File: config.mk
export PLATFORM = ihp-sg13g2
export DESIGN_NAME = readback_scan_arbiter
export DESIGN_NICKNAME = d
export VERILOG_FILES = /design/src/rtl/rpspmc_readback_pkg.sv /design/src/rtl/readback_period_timer.sv /design/src/rtl/readback_scan_arbiter.sv
export SDC_FILE = /design/constraint.sdc
export NUM_CORES = 1
export LEC_CHECK = 0
export BUFFER_PORTS_ARGS = -buffer_cell sg13g2_buf_1
export CAP_MARGIN = 20
export CORE_MARGIN = 35
export CORE_UTILIZATION = 30
export CTS_CLUSTER_SIZE = 4
export DETAILED_ROUTE_END_ITERATION = 8
export PLACE_DENSITY_LB_ADDON = 0.08
export SLEW_MARGIN = 20
export SYNTH_ARGS = -nofsm -noshare
export SYNTH_HDL_FRONTEND = slang
export SYNTH_HIERARCHICAL = 1
export SYNTH_SLANG_ARGS = --single-unit
File: constraint.sdc
create_clock -name aclk -period 1.9 [get_ports aclk]
set_input_delay 0.38 -clock aclk [delete_from_list [all_inputs] [get_ports aclk]]
set_output_delay 0.38 -clock aclk [all_outputs]
set_load 0.01 [all_outputs]
File: src/rtl/rpspmc_readback_pkg.sv
// Shared FSM/requester types and the readback address map for the readback mux arbiter.
package rpspmc_readback_pkg;

  typedef enum logic [1:0] {
    ST_IDLE,
    ST_SETUP,
    ST_SETTLE,
    ST_CAPTURE
  } rb_state_e;

  typedef enum logic {
    REQ_HOST,
    REQ_SCAN
  } req_sel_e;

  localparam logic [31:0] RB_ADDR_Z            = 32'd100001;
  localparam logic [31:0] RB_ADDR_BIAS         = 32'd100002;
  localparam logic [31:0] RB_ADDR_GVPBIAS      = 32'd100003;
  localparam logic [31:0] RB_ADDR_AD463X       = 32'd100100;
  localparam logic [31:0] RB_ADDR_X            = 32'd100999;
  localparam logic [31:0] RB_ADDR_TIMING_TEST  = 32'd101999;
  localparam logic [31:0] RB_ADDR_TIMING_RESET = 32'd102000;
  localparam logic [31:0] RB_ADDR_VERSION      = 32'd199997;

endpackage

File: src/rtl/readback_period_timer.sv
// Scan period down-counter: reloads on enable rise and on expiry, pulses expire for one cycle,
// and counts (saturating) expiries that land while a round is already pending. No backpressure.
module readback_period_timer (
  input  logic        aclk,
  input  logic        aresetn,
  input  logic        enable,
  input  logic [31:0] period,
  input  logic        pending,
  output logic        expire,
  output logic [15:0] overrun
);

  logic        en_q, en_d;
  logic [31:0] cnt_q, cnt_d;
  logic [15:0] overrun_q, overrun_d;

  // A zero period never expires; back-to-back rounds are handled by the arbiter instead.
  assign expire  = enable && en_q && (period != 32'd0) && (cnt_q <= 32'd1);
  assign overrun = overrun_q;

  always_comb begin
    en_d      = enable;
    cnt_d     = cnt_q;
    overrun_d = overrun_q;
    if (!enable) begin
      cnt_d = 32'd0;
    end else if (!en_q || expire) begin
      cnt_d = period;
    end else if (cnt_q != 32'd0) begin
      cnt_d = cnt_q - 32'd1;
    end
    if (expire && pending && (overrun_q != 16'hFFFF)) begin
      overrun_d = overrun_q + 16'd1;
    end
  end

  always_ff @(posedge aclk or negedge aresetn) begin
    if (!aresetn) begin
      en_q      <= 1'b0;
      cnt_q     <= 32'd0;
      overrun_q <= 16'd0;
    end else begin
      en_q      <= en_d;
      cnt_q     <= cnt_d;
      overrun_q <= overrun_d;
    end
  end

endmodule

File: src/rtl/readback_scan_arbiter.sv
// Shares the readback mux between a one-shot host request (fixed priority) and a periodic slot scanner.
// Latency: address on config_addr 1 cycle after grant, capture after SETTLE_CYCLES more, host_ack next cycle.
module readback_scan_arbiter
  import rpspmc_readback_pkg::*;
#(
  parameter int          NUM_SLOTS     = 4,
  parameter int          SETTLE_CYCLES = 2,
  parameter logic [31:0] IDLE_ADDR     = 32'd0
) (
  input  logic                   aclk,
  input  logic                   aresetn,
  input  logic [31:0]            host_addr,
  input  logic                   host_req,
  output logic                   host_ack,
  output logic [31:0]            host_dataA,
  output logic [31:0]            host_dataB,
  input  logic                   scan_enable,
  input  logic [31:0]            scan_period,
  input  logic [NUM_SLOTS*32-1:0] scan_addr_tbl,
  output logic [31:0]            config_addr,
  input  logic [31:0]            gpio_dataA,
  input  logic [31:0]            gpio_dataB,
  output logic [NUM_SLOTS*32-1:0] snap_dataA,
  output logic [NUM_SLOTS*32-1:0] snap_dataB,
  output logic [NUM_SLOTS-1:0]   snap_valid,
  output logic [31:0]            scan_round,
  output logic [15:0]            scan_overrun,
  output logic                   busy
);

  localparam int SLOT_W = (NUM_SLOTS > 1) ? $clog2(NUM_SLOTS) : 1;
  localparam int CNT_W  = $clog2(SETTLE_CYCLES + 1);
  localparam logic [SLOT_W-1:0] LAST_SLOT   = SLOT_W'(NUM_SLOTS - 1);
  localparam logic [CNT_W-1:0]  SETTLE_LOAD = CNT_W'(SETTLE_CYCLES - 1);

  rb_state_e              state_q, state_d;
  req_sel_e               sel_q, sel_d;
  logic [SLOT_W-1:0]      sel_slot_q, sel_slot_d;
  logic [SLOT_W-1:0]      cur_slot_q, cur_slot_d;
  logic [CNT_W-1:0]       settle_q, settle_d;
  logic [31:0]            lat_addr_q, lat_addr_d;
  logic [31:0]            config_addr_q, config_addr_d;
  logic                   busy_q, busy_d;
  logic                   host_ack_q, host_ack_d;
  logic [31:0]            host_a_q, host_a_d, host_b_q, host_b_d;
  logic [NUM_SLOTS*32-1:0] snap_a_q, snap_a_d, snap_b_q, snap_b_d;
  logic [NUM_SLOTS-1:0]   snap_valid_q, snap_valid_d;
  logic [31:0]            scan_round_q, scan_round_d;
  logic                   pending_q, pending_d;
  logic                   round_done;
  logic                   expire;

  readback_period_timer u_timer (
    .aclk    (aclk),
    .aresetn (aresetn),
    .enable  (scan_enable),
    .period  (scan_period),
    .pending (pending_q),
    .expire  (expire),
    .overrun (scan_overrun)
  );

  always_comb begin
    state_d       = state_q;
    sel_d         = sel_q;
    sel_slot_d    = sel_slot_q;
    cur_slot_d    = cur_slot_q;
    settle_d      = settle_q;
    lat_addr_d    = lat_addr_q;
    config_addr_d = config_addr_q;
    busy_d        = busy_q;
    host_ack_d    = 1'b0;
    host_a_d      = host_a_q;
    host_b_d      = host_b_q;
    snap_a_d      = snap_a_q;
    snap_b_d      = snap_b_q;
    snap_valid_d  = snap_valid_q;
    scan_round_d  = scan_round_q;
    pending_d     = pending_q;
    round_done    = 1'b0;

    case (state_q)
      ST_IDLE: begin
        if (host_req) begin
          state_d    = ST_SETUP;
          sel_d      = REQ_HOST;
          lat_addr_d = host_addr;
          busy_d     = 1'b1;
        end else if (pending_q && scan_enable) begin
          state_d    = ST_SETUP;
          sel_d      = REQ_SCAN;
          sel_slot_d = cur_slot_q;
          busy_d     = 1'b1;
          for (int i = 0; i < NUM_SLOTS; i++) begin
            if (cur_slot_q == SLOT_W'(i)) lat_addr_d = scan_addr_tbl[32*i +: 32];
          end
        end
      end
      ST_SETUP: begin
        config_addr_d = lat_addr_q;
        settle_d      = SETTLE_LOAD;
        state_d       = ST_SETTLE;
      end
      ST_SETTLE: begin
        if (settle_q == '0) state_d = ST_CAPTURE;
        else                settle_d = settle_q - CNT_W'(1);
      end
      ST_CAPTURE: begin
        state_d       = ST_IDLE;
        config_addr_d = IDLE_ADDR;
        busy_d        = 1'b0;
        if (sel_q == REQ_HOST) begin
          host_ack_d = 1'b1;
          host_a_d   = gpio_dataA;
          host_b_d   = gpio_dataB;
        end else begin
          for (int i = 0; i < NUM_SLOTS; i++) begin
            if (sel_slot_q == SLOT_W'(i)) begin
              snap_a_d[32*i +: 32] = gpio_dataA;
              snap_b_d[32*i +: 32] = gpio_dataB;
              snap_valid_d[i]      = 1'b1;
            end
          end
          // Only advance if this capture still belongs to the round in progress.
          if (sel_slot_q == cur_slot_q) begin
            if (cur_slot_q == LAST_SLOT) begin
              round_done   = 1'b1;
              cur_slot_d   = '0;
              scan_round_d = scan_round_q + 32'd1;
            end else begin
              cur_slot_d = cur_slot_q + SLOT_W'(1);
            end
          end
        end
      end
      default: state_d = ST_IDLE;
    endcase

    if (round_done) pending_d = 1'b0;
    if (expire || (scan_enable && (scan_period == 32'd0))) pending_d = 1'b1;
    // Disabling abandons the round; the in-flight capture still lands its data but not its flag.
    if (!scan_enable) begin
      pending_d    = 1'b0;
      cur_slot_d   = '0;
      snap_valid_d = '0;
      scan_round_d = scan_round_q;
    end
  end

  always_ff @(posedge aclk or negedge aresetn) begin
    if (!aresetn) begin
      state_q       <= ST_IDLE;
      sel_q         <= REQ_HOST;
      sel_slot_q    <= '0;
      cur_slot_q    <= '0;
      settle_q      <= '0;
      lat_addr_q    <= '0;
      config_addr_q <= IDLE_ADDR;
      busy_q        <= 1'b0;
      host_ack_q    <= 1'b0;
      host_a_q      <= '0;
      host_b_q      <= '0;
      snap_a_q      <= '0;
      snap_b_q      <= '0;
      snap_valid_q  <= '0;
      scan_round_q  <= '0;
      pending_q     <= 1'b0;
    end else begin
      state_q       <= state_d;
      sel_q         <= sel_d;
      sel_slot_q    <= sel_slot_d;
      cur_slot_q    <= cur_slot_d;
      settle_q      <= settle_d;
      lat_addr_q    <= lat_addr_d;
      config_addr_q <= config_addr_d;
      busy_q        <= busy_d;
      host_ack_q    <= host_ack_d;
      host_a_q      <= host_a_d;
      host_b_q      <= host_b_d;
      snap_a_q      <= snap_a_d;
      snap_b_q      <= snap_b_d;
      snap_valid_q  <= snap_valid_d;
      scan_round_q  <= scan_round_d;
      pending_q     <= pending_d;
    end
  end

  assign config_addr = config_addr_q;
  assign busy        = busy_q;
  assign host_ack    = host_ack_q;
  assign host_dataA  = host_a_q;
  assign host_dataB  = host_b_q;
  assign snap_dataA  = snap_a_q;
  assign snap_dataB  = snap_b_q;
  assign snap_valid  = snap_valid_q;
  assign scan_round  = scan_round_q;

endmodule
File: ihp-sg13g2_excerpts/config.mk
# Some lines of ihp-sg13g2/config.mk
# The design's config.mk overrides what is set with ?=.
export DONT_USE_CELLS += \
sg13g2_lgcp_1 \
sg13g2_sighold \
sg13g2_slgcp_1 \
sg13g2_dfrbp_2
export IO_PLACER_V ?= Metal2
export IO_PLACER_H ?= Metal3
export CORE_MARGIN ?= 17.5
export PLACE_DENSITY ?= 0.65
export MIN_ROUTING_LAYER    ?= Metal2
export MAX_ROUTING_LAYER    ?= Metal5
File: ihp-sg13g2_excerpts/tech.lef
# Some lines of ihp-sg13g2/lef/sg13g2_tech.lef
LAYER Metal1
  TYPE ROUTING ;
  DIRECTION HORIZONTAL ;
  PITCH 0.42 ;
  WIDTH 0.16 ;
END Metal1
LAYER Metal2
  TYPE ROUTING ;
  DIRECTION VERTICAL ;
  PITCH 0.48 ;
  WIDTH 0.20 ;
END Metal2
LAYER Metal3
  TYPE ROUTING ;
  DIRECTION HORIZONTAL ;
  PITCH 0.42 ;
  WIDTH 0.20 ;
END Metal3
LAYER Metal4
  TYPE ROUTING ;
  DIRECTION VERTICAL ;
  PITCH 0.48 ;
  WIDTH 0.20 ;
END Metal4
LAYER Metal5
  TYPE ROUTING ;
  DIRECTION HORIZONTAL ;
  PITCH 0.42 ;
  WIDTH 0.20 ;
END Metal5
# Some lines of ihp-sg13g2/lef/sg13g2_stdcell.lef
SITE CoreSite
  CLASS CORE ;
  SIZE 0.48 BY 3.78 ;
END CoreSite
File: ihp-sg13g2_excerpts/setRC.tcl
# Some lines of ihp-sg13g2/setRC.tcl
# kohm/um and pF/um, for estimates until the routed wires are extracted.
set_layer_rc -layer Metal2 -resistance 2.53519E-03 -capacitance 1.69121E-04
set_layer_rc -layer Metal3 -resistance 1.54329E-03 -capacitance 1.82832E-04
set_layer_rc -layer Metal4 -resistance 6.31424E-04 -capacitance 1.66454E-04
set_layer_rc -layer Metal5 -resistance 6.84051E-04 -capacitance 8.57431E-05
set_wire_rc -signal -resistance 2.07259E-03 -capacitance 1.73072E-04
set_wire_rc -clock -resistance 2.48603E-03 -capacitance 1.44812E-04
File: ihp-sg13g2_excerpts/cells.lib
/* Excerpt of the cell library that the flow read, with its values unchanged. Cells: for some kinds
   of gate, the type with the most total area after synthesis (run 1). It also covers part of the
   worst setup path after synthesis (run 1). Delay tables are given for some arcs of that path, cut
   to the rows and columns near its slews and loads. Further tables are examples, with their first
   few index points only. Everything else is left out. */
/* ihp-sg13g2/lib/sg13g2_stdcell_typ_1p20V_25C.lib */
library (sg13g2_stdcell_typ_1p20V_25C) {
  delay_model : table_lookup;
  capacitive_load_unit (1,pf);
  leakage_power_unit : "1pW";
  time_unit : "1ns";
  voltage_unit : "1V";
  nom_temperature : 25;
  nom_voltage : 1.2;
  operating_conditions (sg13g2_stdcell_typ_1p20V_25C) {
    process : 1;
    temperature : 25;
    voltage : 1.2;
  }
  lu_table_template (TIMING_DELAY_7x7ds1) {
    variable_1 : input_net_transition;
    variable_2 : total_output_net_capacitance;
  }
  power_lut_template (passive_POWER_7x1ds1) {
    variable_1 : input_transition_time;
  }
  cell (sg13g2_a22oi_1) {
    area : 10.8486;
    cell_leakage_power : 138.865;
    pin (Y) {
      direction : "output";
      function : "!((A1*A2)+(B1*B2))";
    }
    pin (A1) {
      direction : "input";
      capacitance : 0.00310361;
      rise_capacitance : 0.00308057;
      fall_capacitance : 0.00312665;
    }
    pin (A2) {
      direction : "input";
      capacitance : 0.00309569;
      rise_capacitance : 0.00314706;
      fall_capacitance : 0.00304433;
    }
    pin (B1) {
      direction : "input";
      capacitance : 0.00303787;
      rise_capacitance : 0.00317505;
      fall_capacitance : 0.0029007;
    }
    pin (B2) {
      direction : "input";
      capacitance : 0.00301539;
      rise_capacitance : 0.00307879;
      fall_capacitance : 0.002952;
    }
  }
  cell (sg13g2_buf_8) {
    area : 23.5872;
    pin (X) {
      direction : "output";
      function : "A";
      timing () {
        related_pin : "A";
        timing_sense : positive_unate;
        timing_type : combinational;
        cell_rise (TIMING_DELAY_7x7ds1) {
          index_1 ("0.0966, 0.174, 0.3294");
          index_2 ("0.001, 0.1872");
          values ( \
            "0.0936785, 0.167695", \
            "0.118276, 0.194256", \
            "0.153844, 0.234287" \
          );
        }
      }
    }
    pin (A) {
      direction : "input";
      capacitance : 0.00856578;
      rise_capacitance : 0.00870885;
      fall_capacitance : 0.00842272;
    }
  }
  cell (sg13g2_dfrbpq_1) {
    area : 48.9888;
    cell_leakage_power : 510.516;
    pin (Q) {
      direction : "output";
      function : "IQ";
      timing () {
        related_pin : "CLK";
        timing_sense : non_unate;
        timing_type : rising_edge;
        cell_fall (TIMING_DELAY_7x7ds1) {
          index_1 ("0.0186, 0.0966");
          index_2 ("0.001, 0.0234");
          values ( \
            "0.154285, 0.209118", \
            "0.191894, 0.246853" \
          );
        }
      }
    }
    pin (CLK) {
      direction : "input";
      capacitance : 0.00276968;
      rise_capacitance : 0.00296935;
      fall_capacitance : 0.00253673;
      internal_power () {
        rise_power (passive_POWER_7x1ds1) {
          index_1 ("0.0186, 0.0966, 0.174");
          values ( \
            "0.0110468, 0.0106605, 0.0106869" \
          );
        }
      }
    }
    pin (D) {
      direction : "input";
      capacitance : 0.00141962;
      rise_capacitance : 0.00140953;
      fall_capacitance : 0.00142972;
    }
    pin (RESET_B) {
      direction : "input";
      capacitance : 0.00508666;
      rise_capacitance : 0.00509659;
      fall_capacitance : 0.00507838;
    }
    ff (IQ,IQN) {
      clear : "RESET_B'";
      clocked_on : "CLK";
      next_state : "D";
    }
  }
  cell (sg13g2_mux2_1) {
    area : 18.144;
    cell_leakage_power : 246.339;
    pin (X) {
      direction : "output";
      function : "(!S*A0)+(S*A1)";
    }
    pin (A0) {
      direction : "input";
      capacitance : 0.00278055;
      rise_capacitance : 0.00282301;
      fall_capacitance : 0.00273808;
    }
    pin (A1) {
      direction : "input";
      capacitance : 0.00288461;
      rise_capacitance : 0.0029269;
      fall_capacitance : 0.00284232;
    }
    pin (S) {
      direction : "input";
      capacitance : 0.00505031;
      rise_capacitance : 0.00509659;
      fall_capacitance : 0.00500403;
    }
  }
  cell (sg13g2_nand2b_1) {
    area : 9.072;
    cell_leakage_power : 128.618;
    pin (Y) {
      direction : "output";
      function : "!(!A_N*B)";
    }
    pin (A_N) {
      direction : "input";
      capacitance : 0.00224218;
      rise_capacitance : 0.0022721;
      fall_capacitance : 0.00221226;
    }
    pin (B) {
      direction : "input";
      capacitance : 0.00302537;
      rise_capacitance : 0.00314371;
      fall_capacitance : 0.00290704;
    }
  }
  cell (sg13g2_nand4_1) {
    area : 10.8864;
    pin (Y) {
      direction : "output";
      function : "!(A*B*C*D)";
      timing () {
        related_pin : "B";
        timing_sense : negative_unate;
        timing_type : combinational;
        cell_fall (TIMING_DELAY_7x7ds1) {
          index_1 ("0.0966, 0.174, 0.3294");
          index_2 ("0.001, 0.0234");
          values ( \
            "0.0971045, 0.281225", \
            "0.115536, 0.311595", \
            "0.142168, 0.366828" \
          );
        }
      }
    }
    pin (A) {
      direction : "input";
      capacitance : 0.00287103;
      rise_capacitance : 0.00290247;
      fall_capacitance : 0.00283958;
    }
    pin (B) {
      direction : "input";
      capacitance : 0.00301034;
      rise_capacitance : 0.00310698;
      fall_capacitance : 0.00291369;
    }
    pin (C) {
      direction : "input";
      capacitance : 0.00302907;
      rise_capacitance : 0.00313842;
      fall_capacitance : 0.00291972;
    }
    pin (D) {
      direction : "input";
      capacitance : 0.00299934;
      rise_capacitance : 0.00312127;
      fall_capacitance : 0.00287742;
    }
  }
  cell (sg13g2_nor4_2) {
    area : 21.7728;
    pin (Y) {
      direction : "output";
      function : "!(A+B+C+D)";
      timing () {
        related_pin : "B";
        timing_sense : negative_unate;
        timing_type : combinational;
        cell_rise (TIMING_DELAY_7x7ds1) {
          index_1 ("0.0186, 0.0966");
          index_2 ("0.001, 0.0468, 0.078");
          values ( \
            "0.106402, 0.381209, 0.565723", \
            "0.131772, 0.407908, 0.592791" \
          );
        }
      }
    }
    pin (A) {
      direction : "input";
      capacitance : 0.00575888;
      rise_capacitance : 0.00569235;
      fall_capacitance : 0.0058254;
    }
    pin (B) {
      direction : "input";
      capacitance : 0.00571716;
      rise_capacitance : 0.00569981;
      fall_capacitance : 0.0057345;
    }
    pin (C) {
      direction : "input";
      capacitance : 0.00567206;
      rise_capacitance : 0.00570015;
      fall_capacitance : 0.00564397;
    }
    pin (D) {
      direction : "input";
      capacitance : 0.00553397;
      rise_capacitance : 0.00571868;
      fall_capacitance : 0.00534926;
    }
  }
  cell (sg13g2_or3_2) {
    area : 14.5152;
    pin (X) {
      direction : "output";
      function : "(A+B+C)";
      timing () {
        related_pin : "A";
        timing_sense : positive_unate;
        timing_type : combinational;
        cell_fall (TIMING_DELAY_7x7ds1) {
          index_1 ("0.174, 0.3294");
          index_2 ("0.001, 0.0468");
          values ( \
            "0.214708, 0.30635", \
            "0.246853, 0.341083" \
          );
        }
      }
    }
    pin (A) {
      direction : "input";
      capacitance : 0.00258569;
      rise_capacitance : 0.00259398;
      fall_capacitance : 0.00257739;
    }
    pin (B) {
      direction : "input";
      capacitance : 0.00252154;
      rise_capacitance : 0.00255633;
      fall_capacitance : 0.00248675;
    }
    pin (C) {
      direction : "input";
      capacitance : 0.00239671;
      rise_capacitance : 0.002495;
      fall_capacitance : 0.00229842;
    }
  }
  cell (sg13g2_xnor2_1) {
    area : 14.5152;
    cell_leakage_power : 194.767;
    pin (Y) {
      direction : "output";
      function : "!(A^B)";
    }
    pin (A) {
      direction : "input";
      capacitance : 0.00562179;
      rise_capacitance : 0.00565498;
      fall_capacitance : 0.0055886;
    }
    pin (B) {
      direction : "input";
      capacitance : 0.00508831;
      rise_capacitance : 0.00510961;
      fall_capacitance : 0.00506701;
    }
  }
}
---- Word level (Yosys, flattened, before mapping) ----
Cells that the tools add are included.
storage, ports and cells
  register bits after elaboration ......... 481
  input port bits ......................... 260
  output and inout port bits .............. 406
operators by class
  add/subtract/negate cells ............... 5
  $lt $le $gt $ge ......................... 1
  eq/ne operators ......................... 23
  muxes and demuxes ....................... 41
  bitwise logic cells ..................... 2
  reductions and logical operators ........ 39
operator list
  cell                                                                     number
  32-bit 2-to-1 mux                                                        9
  32-bit one-hot mux with 2 select lines                                   1
  32-bit nonzero test                                                      2
  3-bit AND reduction                                                      11
  32-bit by 1-bit adder with 32-bit output, second input constant          1
  32-bit by 1-bit <= comparator with 1-bit output, second input constant   1
  32-bit zero test                                                         1
  32-bit by 1-bit subtractor with 32-bit output, second input constant     1
  2-bit 2-to-1 mux                                                         9
  16-bit by 1-bit adder with 16-bit output, second input constant          1
  1-bit 2-to-1 mux                                                         16
  16-bit inequality test, second input constant                            1
  2-bit by 1-bit inequality test with 1-bit output, second input constant  7
  2-bit equality test, second input constant                               6
  4-bit 2-to-1 mux                                                         3
  2-bit AND reduction                                                      5
  2-bit zero test                                                          4
  2-bit one-hot mux with 4 select lines                                    1
  2-bit nonzero test                                                       4
  1-bit logical AND                                                        7
  2-bit by 1-bit equality test with 1-bit output, second input constant    3
  3-bit by 1-bit inequality test with 1-bit output, second input constant  2
  5-bit AND reduction                                                      1
  5-bit nonzero test                                                       1
  10 further kinds                                                         13

---- Longest topological paths before layout ----
Gate-level depths: netlist (run 1).
  depth in word-level cells ............... 8
  depth in mapped cells ................... 9
  mapped depth without buffers ............ 6

---- Modules after synthesis ----
The synthesis (run 1) kept the hierarchy.
modules (own cells, without submodules)
  module                 instances  cells each  area an instance (um^2)
  readback_scan_arbiter  1          1196        32039.9
  readback_period_timer  1          310         5116.6

---- Least setup slack after synthesis (run 1) ----
Ideal clock, no wire load.
  kind .................................... register to register
  from .................................... register u_timer.cnt_q[18]
  to ...................................... register u_timer.overrun_q[12] (netlist: u_timer/overrun[12])
  setup time .............................. 0.124 ns
  arrival ................................. 1.396 ns
  setup slack ............................. 0.381 ns
  cell stages (with the launch flop) ...... 8
  path buffers ............................ 1
  clock period less this slack ............ 1.519 ns
  cells stage by stage .................... dfrbpq_1 > nor4_2 > nand4_1 > or3_2 > nor4_2 > buf_8 > nand3_1 > xnor2_1
on the way
  word-level cells in the longest chain between the ends .. 4
RTL lines
  item                                             line                         text
  from (decl)                                      readback_period_timer.sv:14  logic [31:0] cnt_q, cnt_d;
  from (signal assigned)                           readback_period_timer.sv:44  cnt_q <= cnt_d;
  32-bit by 1-bit <= comparator with 1-bit output  readback_period_timer.sv:18  assign expire = enable && en_q && (period != 32'd0) && (cnt_q <= 32'd1);
  1-bit logical AND                                readback_period_timer.sv:18
  1-bit logical AND (2 in series)                  readback_period_timer.sv:32  if (expire && pending && (overrun_q != 16'hFFFF)) begin
  to (signal assigned)                             readback_period_timer.sv:45  overrun_q <= overrun_d;
  to (decl)                                        readback_period_timer.sv:15  logic [15:0] overrun_q, overrun_d;
Every way passes these cells.
A chain may end at the register's enable or synchronous reset.

---- Worst setup path after layout (run 1) ----
  from .................................... register u_timer.cnt_q[18]
  to ...................................... register u_timer.cnt_q[17]
on the way
  word-level cells in the longest chain between the ends .. 5
RTL lines
  item                                             line                         text
  32-bit by 1-bit <= comparator with 1-bit output  readback_period_timer.sv:18
  1-bit logical AND                                readback_period_timer.sv:18
  1-bit logical OR                                 readback_period_timer.sv:27  end else if (!en_q || expire) begin
  32-bit 2-to-1 mux                                readback_period_timer.sv:27
  32-bit 2-to-1 mux                                readback_period_timer.sv:25  if (!enable) begin
Parallel ways exist; a longest one is shown, timed or not.

---- The excerpt's cells in the synthesized netlist (run 1) ----
cells by type
  library cell                   number  area of all instances (um^2)
  dfrbpq_1                       481     23563.6
  mux2_1                         323     5860.5
  a22oi_1                        64      694.3
  xnor2_1                        47      682.2
  nand2b_1                       61      553.4
  nand4_1                        16      174.2
  buf_8                          6       141.5
  nor4_2                         4       87.1
  or3_2                          2       29.0
  types not in the excerpt (25)  502     5370.6
  total                          1506    37156.5

---- Cell delays on the worst setup path before layout (run 1) ----
Ideal clock, no wire load.
launch
  kind .................................... register to register
  launch clock arrival .................... 0.0000 ns
arc by arc
  library cell  timing arc  transitions  slew at the input (ns)  output load (pF)  cell delay (ns)  arrival at the output (ns)
  dfrbpq_1      CLK->Q      rise->fall   0.0000                  0.0144            0.1782           0.1782
  nor4_2        B->Y        fall->rise   0.0530                  0.0091            0.1664           0.3446
  nand4_1       B->Y        rise->fall   0.1401                  0.0138            0.2160           0.5607
  or3_2         A->X        fall->fall   0.1917                  0.0183            0.2531           0.8138
  nor4_2        A->Y        fall->rise   0.0660                  0.0212            0.2479           1.0617
  buf_8         A->X        rise->rise   0.2373                  0.0331            0.1462           1.2078
  nand3_1       C->Y        rise->fall   0.0396                  0.0051            0.0889           1.2968
  xnor2_1       B->Y        fall->fall   0.0801                  0.0014            0.0990           1.3958
at the end point
  arrival ................................. 1.3958 ns
  data required time ...................... 1.7763 ns
  setup slack ............................. 0.3805 ns

==> results of run 1 <==
## worst max-delay path, cell delays in order (launching register included)
cell and delay, ps:
dfrbpq_1 200, nor4_2 210, nand4_1 210, or3_2 260
o21ai_1 220, buf_2 180, buf_1 160, nand3_1 130
nand2b_1 60
## layout make-up
cell class / instances / area [sq um]
inverters: 80 / 435
repair buffers: 910 / 6820
flip-flops and latches: 481 / 23600
fillers: 7146 / 71200
multi-input cells: 851 / 12300
clock buffers: 177 / 8030
clock inverters: 2 / 12.7
## stage by stage
stage	std cells	TNS, ps	util, %	worst slack (ps)	area, sq um
6_report	2501	0	41.8	162	51200
5_1_grt	2501	0	41.8	0.0775	51200
3_3_place_gp	2320	-8.29	35.2	-8.29	43100
4_1_cts	2501	0	41.8	86.0	51200
3_5_place_dp	2322	-14.1	35.3	-7.47	43100
2_1_floorplan	1506	0	-	381	37200
## layer usage
| layer | wire, um | track usage [%] |
|---|---|---|
| Metal5 | 0 | 0 |
| Metal4 | 699 | 0.0209 |
| Metal3 | 59200 | 15.2 |
| Metal2 | 54600 | 17.5 |
## worst max path at each step
stage | start | to | cells past startpoint
finish | u_timer/cnt_q[18] | u_timer/cnt_q[17] | 8
global placement | scan_period[26] | u_timer/cnt_q[15] | 9
floorplan | u_timer/cnt_q[18] | u_timer/overrun[12] | 7
detailed placement | scan_period[24] | u_timer/cnt_q[14] | 9
CTS | u_timer/cnt_q[10] | u_timer/cnt_q[18] | 8
global route | u_timer/cnt_q[18] | u_timer/cnt_q[18] | 8
## Yosys cell counts (all sizes together)
| cell type | count | area, sq um |
|---|---|---|
| nand4 | 16 | 174 |
| nor2b | 3 | 27.2 |
| o21ai | 30 | 272 |
| a21oi | 44 | 399 |
| or3 | 11 | 143 |
| nor4 | 35 | 425 |
| or2 | 7 | 65.3 |
| or4 | 4 | 59.9 |
| mux2 | 323 | 5860 |
| a21o | 8 | 102 |
| nand2 | 33 | 240 |
| xnor2 | 47 | 682 |
| buf | 94 | 847 |
| nand3 | 46 | 417 |
| and2 | 7 | 63.5 |
| inv | 80 | 435 |
| xor2 | 19 | 276 |
| and4 | 12 | 174 |
| nor3 | 31 | 288 |
| dfrbpq | 481 | 23600 |
| and3 | 7 | 88.9 |
| mux4 | 32 | 1220 |
| a22oi | 64 | 694 |
| nand2b | 61 | 553 |
| nor2 | 10 | 72.6 |
| nand3b | 1 | 12.7 |
## flip-flops by register name, summed over array words and instances, names as in the netlist
signal and cells:
settle_q 2, cur_slot_q 2, host_dataB 32, u_timer/cnt_q 32, snap_valid 4, host_ack 1, snap_dataA 128, state_q 2
u_timer/overrun 16, scan_round 32, sel_q 1, snap_dataB 128, lat_addr_q 32, config_addr 32, sel_slot_q 2, host_dataA 32
pending_q 1, u_timer/en_q 1, busy 1
## cells by family after synthesis
kind of cell | after synthesis
DFF | 481
AOI/OAI and AO/OA | 146
muxes | 355
xor gates and xnor gates | 66
and+or+nand+nor | 284
buffers and inverters | 174
## power groups by stage
stage	clock (uW)	sequential, uW	combinational (uW)
finish	18100	16200	3480
global route	18700	16300	3840
detailed placement	0	16300	3530
global placement	0	16300	3530
floorplan	0	16300	1560
CTS	18200	16200	3550
## repair_timing
action                                  CTS  global route
gates resized for setup                   0             1
endpoints found under the setup margin    0            12
hold endpoints to repair                  0             0
hold buffers                              0             0
==> results.sh, run 1 <==
export IMPL_holdPathEnd="u_timer/cnt_q[23]"
export IMPL_swShare_pct=18.8
export IMPL_layout_common_cells="buf_1, dfrbpq_1, mux2_1"
export IMPL_hp_class="input port to flop"
export IMPL_r2r_cells=8
export IMPL_power_density_nw_per_um2=738
export IMPL_overflow=0
export IMPL_tightestPinTransition_ps=458
export IMPL_required_ps=2160
export IMPL_setup_viol=0
export IMPL_firstDrtPassIters=4
export IMPL_drt_total_wl_um=115000
export IMPL_final_common_cell="buf_1"
export IMPL_grt_pass1_wl_um=157000
export IMPL_hold_viol_final=0
export IMPL_cts_setup_buffers=0
export IMPL_drive_gt1_share_pct=9.64
export IMPL_n_antenna_cell=0
export IMPL_grt_usage_pct=8.16
export IMPL_gp_congestion=0.638
export IMPL_power_switching_uw=7080
export IMPL_cp_max_fo=8
export IMPL_slew_headroom_pct=81.7
export IMPL_synth_simple_area_share_pct=7.55
export IMPL_synth_area_mux_share_pct=19.1
export IMPL_dieArea_sq_um=178000
export IMPL_drtIter0Drc=618
export IMPL_synth_distinct_cells=34
export IMPL_p_leak_uw=4.87
export IMPL_fin_crit_ps=1740
export IMPL_power_internal_uw=30700
export IMPL_synth_warnings=4
export IMPL_clkTransAtPathRegs_ps=20
export IMPL_initial_utilization_pct=30.4
export IMPL_avgSynthCellArea_sq_um=24.7
export IMPL_fin_crit_sh_pct=91.5
export IMPL_p_total_uw=37800
export IMPL_cts_max_level=5
export IMPL_end_kind="flop"
export IMPL_first_global_vias=17100
export IMPL_synth_seq_cells=481
export IMPL_netlist_area_sq_um=37200
export IMPL_vias=15200
export IMPL_die_w_um=422
export IMPL_power_frac_comb_pct=9.2
export IMPL_finClkSkew_ps=13.5
export IMPL_cap_violations=0
export IMPL_port_buffers=665
export IMPL_r2r_end="u_timer/cnt_q[17]"
export IMPL_root_buffer="buf_16"
export IMPL_min_from="scan_period[23]"
export IMPL_area_growth_pct=37.7
export IMPL_synth_compound_area_share_pct=3.95
export IMPL_clockBufferDepth=4
export IMPL_fin_hold_ws_ps=202
export IMPL_failed_checks="max-fanout violations"
export IMPL_irDropWorstVdd_mv=12.2
export IMPL_antenna_found_initial=0
export IMPL_coreArea_sq_um=122000
export IMPL_synth_nets=1766
export IMPL_final_max_slew_viol_count=0
export IMPL_cts_buffers=170
export IMPL_fp_dieH_um=422
export IMPL_num_rows=92
export IMPL_p_clk_share_pct=47.8
export IMPL_power_frac_seq_pct=42.9
export IMPL_drtAntennaViolNets=0
export IMPL_cts_sinks=481
export IMPL_postSynthCellCount=1506
export IMPL_max_freq_ghz=0.575
export IMPL_timing_rr_start="u_timer/cnt_q[18]"
export IMPL_viasPerCell=6.08
export IMPL_cts_tree="built"
export IMPL_hpwl_um=94200
export IMPL_remaining_drc_errors=0
export IMPL_nets=2754
export IMPL_worstSetupPathType="flop to flop"
export IMPL_grt_max_degree=17
export IMPL_ioPinCount=666
export IMPL_rrSetupSlack_ps=160
export IMPL_crit_arrival_ps=2000
export IMPL_wl_per_cell_um=45.8
export IMPL_hold_path_depth=3
export IMPL_taps=0
export IMPL_rsz0062_at_grt="no"
export IMPL_yosys_area_share_xor_xnor_pct=2.58
export IMPL_yosysSeqAreaShare_pct=63.4
export IMPL_start_kind="flop"
export IMPL_synth_comb_area_leader="multiplexers"
export IMPL_drv_fanout=1
export IMPL_worstSkewPairLatency_ps=390
export IMPL_status="finished with violations"
No activity file was read; power rests on OpenSTA's default activity.
==> run 2: changes to the inputs <==
CAP_MARGIN = default   (was 20)
clock period = 1.7 ns   (was 1.9 ns; I/O delays follow)
==> run 2 against run 1 <==
  * The run still ends with max-fanout violations unresolved
  * Global-route usage barely moved
  * Clock power up 12%
  * Hold slack worse by 47 ps
  * Sequential power up 12%
  * First-iteration DRC count is 11% lower
  * Combinational power up 13%
  * Cell area grew 1.3%
  * Count of clock-buffer cells in the layout did not move
  * Via count rose by 0.69%
  * Non-clock buffer count rose by 39
  * Total power grew 12%
  * Critical endpoint is now u_timer/cnt_q[16]
  * Highest routed layer is now Metal5
==> results.sh, run 2 (same netlist as run 1, synthesis figures left out) <==
export IMPL_dp_worst_setup_slack_ps=-161
export IMPL_required_ps=1950
export IMPL_vias=15300
export IMPL_cts_max_level=5
export IMPL_taps=0
export IMPL_cts_tree="built"
export IMPL_worstSetupPathType="flop to flop"
export IMPL_finClkSkew_ps=21.8
export IMPL_timing_rr_start="u_timer/cnt_q[19]"
export IMPL_postCtsHoldBufs=0
export IMPL_hp_class="input port to flop"
export IMPL_placedCellCount=2351
export IMPL_multiInputGateArea_sq_um=12400
export IMPL_drv_fanout=1
export IMPL_antenna_found_initial=0
export IMPL_end_kind="flop"
export IMPL_clockBufferDepth=4
export IMPL_setup_viol=0
export IMPL_power_internal_uw=34400
export IMPL_irDropWorstVdd_mv=14.7
export IMPL_hold_path_depth=3
export IMPL_power_frac_comb_pct=9.3
export IMPL_remaining_drc_errors=0
export IMPL_power_switching_uw=7930
export IMPL_cp_max_fo=7
export IMPL_clkTransAtPathRegs_ps=20
export IMPL_num_rows=92
export IMPL_swShare_pct=18.7
export IMPL_start_kind="flop"
export IMPL_grt_pass1_wl_um=157000
export IMPL_cts_buffers=170
export IMPL_final_cells=2540
export IMPL_critPathLaunch="u_timer/cnt_q[19]"
export IMPL_hpwl_um=94000
export IMPL_fin_hold_ws_ps=154
export IMPL_seqCellArea_sq_um=23600
export IMPL_fin_crit_ps=1600
export IMPL_port_buffers=665
export IMPL_initial_utilization_pct=30.4
export IMPL_grt_max_degree=17
export IMPL_cts_sinks=481
export IMPL_final_max_slew_viol_count=0
export IMPL_wl_per_cell_um=45.0
export IMPL_slew_headroom_pct=84.8
export IMPL_grt_usage_pct=8.12
export IMPL_n_antenna_cell=0
export IMPL_fin_crit_sh_pct=94.0
export IMPL_root_buffer="buf_16"
export IMPL_drt_total_wl_um=114000
export IMPL_power_frac_seq_pct=42.9
export IMPL_tightestPinTransition_ps=382
export IMPL_finalSetupTns_ps=0
export IMPL_first_global_vias=17200
export IMPL_min_from="scan_period[23]"
export IMPL_drtIter0Drc=549
export IMPL_area_growth_pct=39.5
export IMPL_r2r_cells=8
export IMPL_num_fill_cells=7119
export IMPL_layout_common_cells="buf_1, dfrbpq_1, mux2_1"
export IMPL_die_w_um=422
export IMPL_drtAntennaViolNets=0
export IMPL_p_leak_uw=4.85
export IMPL_p_total_uw=42300
export IMPL_coreArea_sq_um=122000
export IMPL_firstDrtPassIters=6
export IMPL_p_clk_share_pct=47.8
export IMPL_rsz0062_at_grt="yes"
export IMPL_max_freq_ghz=0.626
export IMPL_fin_ws_ps=102
export IMPL_status="finished with violations"
export IMPL_hold_viol_final=0
export IMPL_worstSkewPairLatency_ps=400
export IMPL_power_density_nw_per_um2=816
export IMPL_fp_dieH_um=422
export IMPL_crit_arrival_ps=1850
export IMPL_drive_gt1_share_pct=10.9
export IMPL_failed_checks="max-fanout violations"
export IMPL_dieArea_sq_um=178000
export IMPL_ioPinCount=666
export IMPL_nets=2793
export IMPL_viasPerCell=6.03
export IMPL_overflow=0
export IMPL_final_common_cell="buf_1"
export IMPL_cap_violations=0
export IMPL_gp_congestion=0.637
==> run 2: cell types whose count changed in the layout (fill, tap and decap cells not counted), sizes merged <==
cell / change
buf: +39
==> run 2: path summary, 6_finish.rpt <==
check                           slack (ps)           endpoint
max in group asynchronous              870        settle_q[1]
min in group asynchronous              280      lat_addr_q[2]
worst max-delay path                   100  u_timer/cnt_q[16]
worst min-delay path                   150  u_timer/cnt_q[23]
worst max register to register         100  u_timer/cnt_q[16]
worst min register to register         280        settle_q[0]
==> run 2: worst max-delay path, cell delays in order (launching register included) <==
cell      delay, ps
dfrbpq_2        180
nor4_2          180
nand4_1         220
or3_2           250
o21ai_1         180
buf_2           160
buf_1            90
nand3_1         140
o21ai_1          70
==> run 2: per-layer routing <==
metal / vias to the layer above / track usage (%) / routed length, um
Metal1: 7904 / - / -
Metal5: - / 0.0304 / 122
Metal2: 7293 / 17.5 / 54300
Metal4: 4 / 0.0466 / 845
Metal3: 121 / 15.0 / 59000
==> run 2: stage by stage <==
stage	util [%]	instance area [sq um]
4_1_cts	42.2	51700
5_1_grt	42.4	51800
2_1_floorplan	-	37200
3_3_place_gp	35.6	43600
6_report	42.4	51800
3_5_place_dp	35.6	43600
==> run 2: layout make-up <==
cell class | count | area share (%)
multi-input combinational | 851 | 23.8
timing repair buffer | 949 | 14.3
clock inverter | 2 | 0.0245
clock buffer | 177 | 15.5
inverter | 80 | 0.840
sequential | 481 | 45.5
==> run 2: power by group through the flow <==
stage / clock (uW) / combinational (uW) / sequential, uW
6_report: 20200 / 3930 / 18100
5_1_grt: 21000 / 4350 / 18300
4_1_cts: 20400 / 4010 / 18200
3_5_place_dp: 0 / 3990 / 18200
3_3_place_gp: 0 / 3990 / 18200
2_1_floorplan: 0 / 1750 / 18300
==> run 2: what timing repair did <==
item / CTS / global route
resized for setup: 2 / 18
setup buffers: 0 / 10
setup endpoints to repair: 10 / 45
pin swaps: 2 / 10
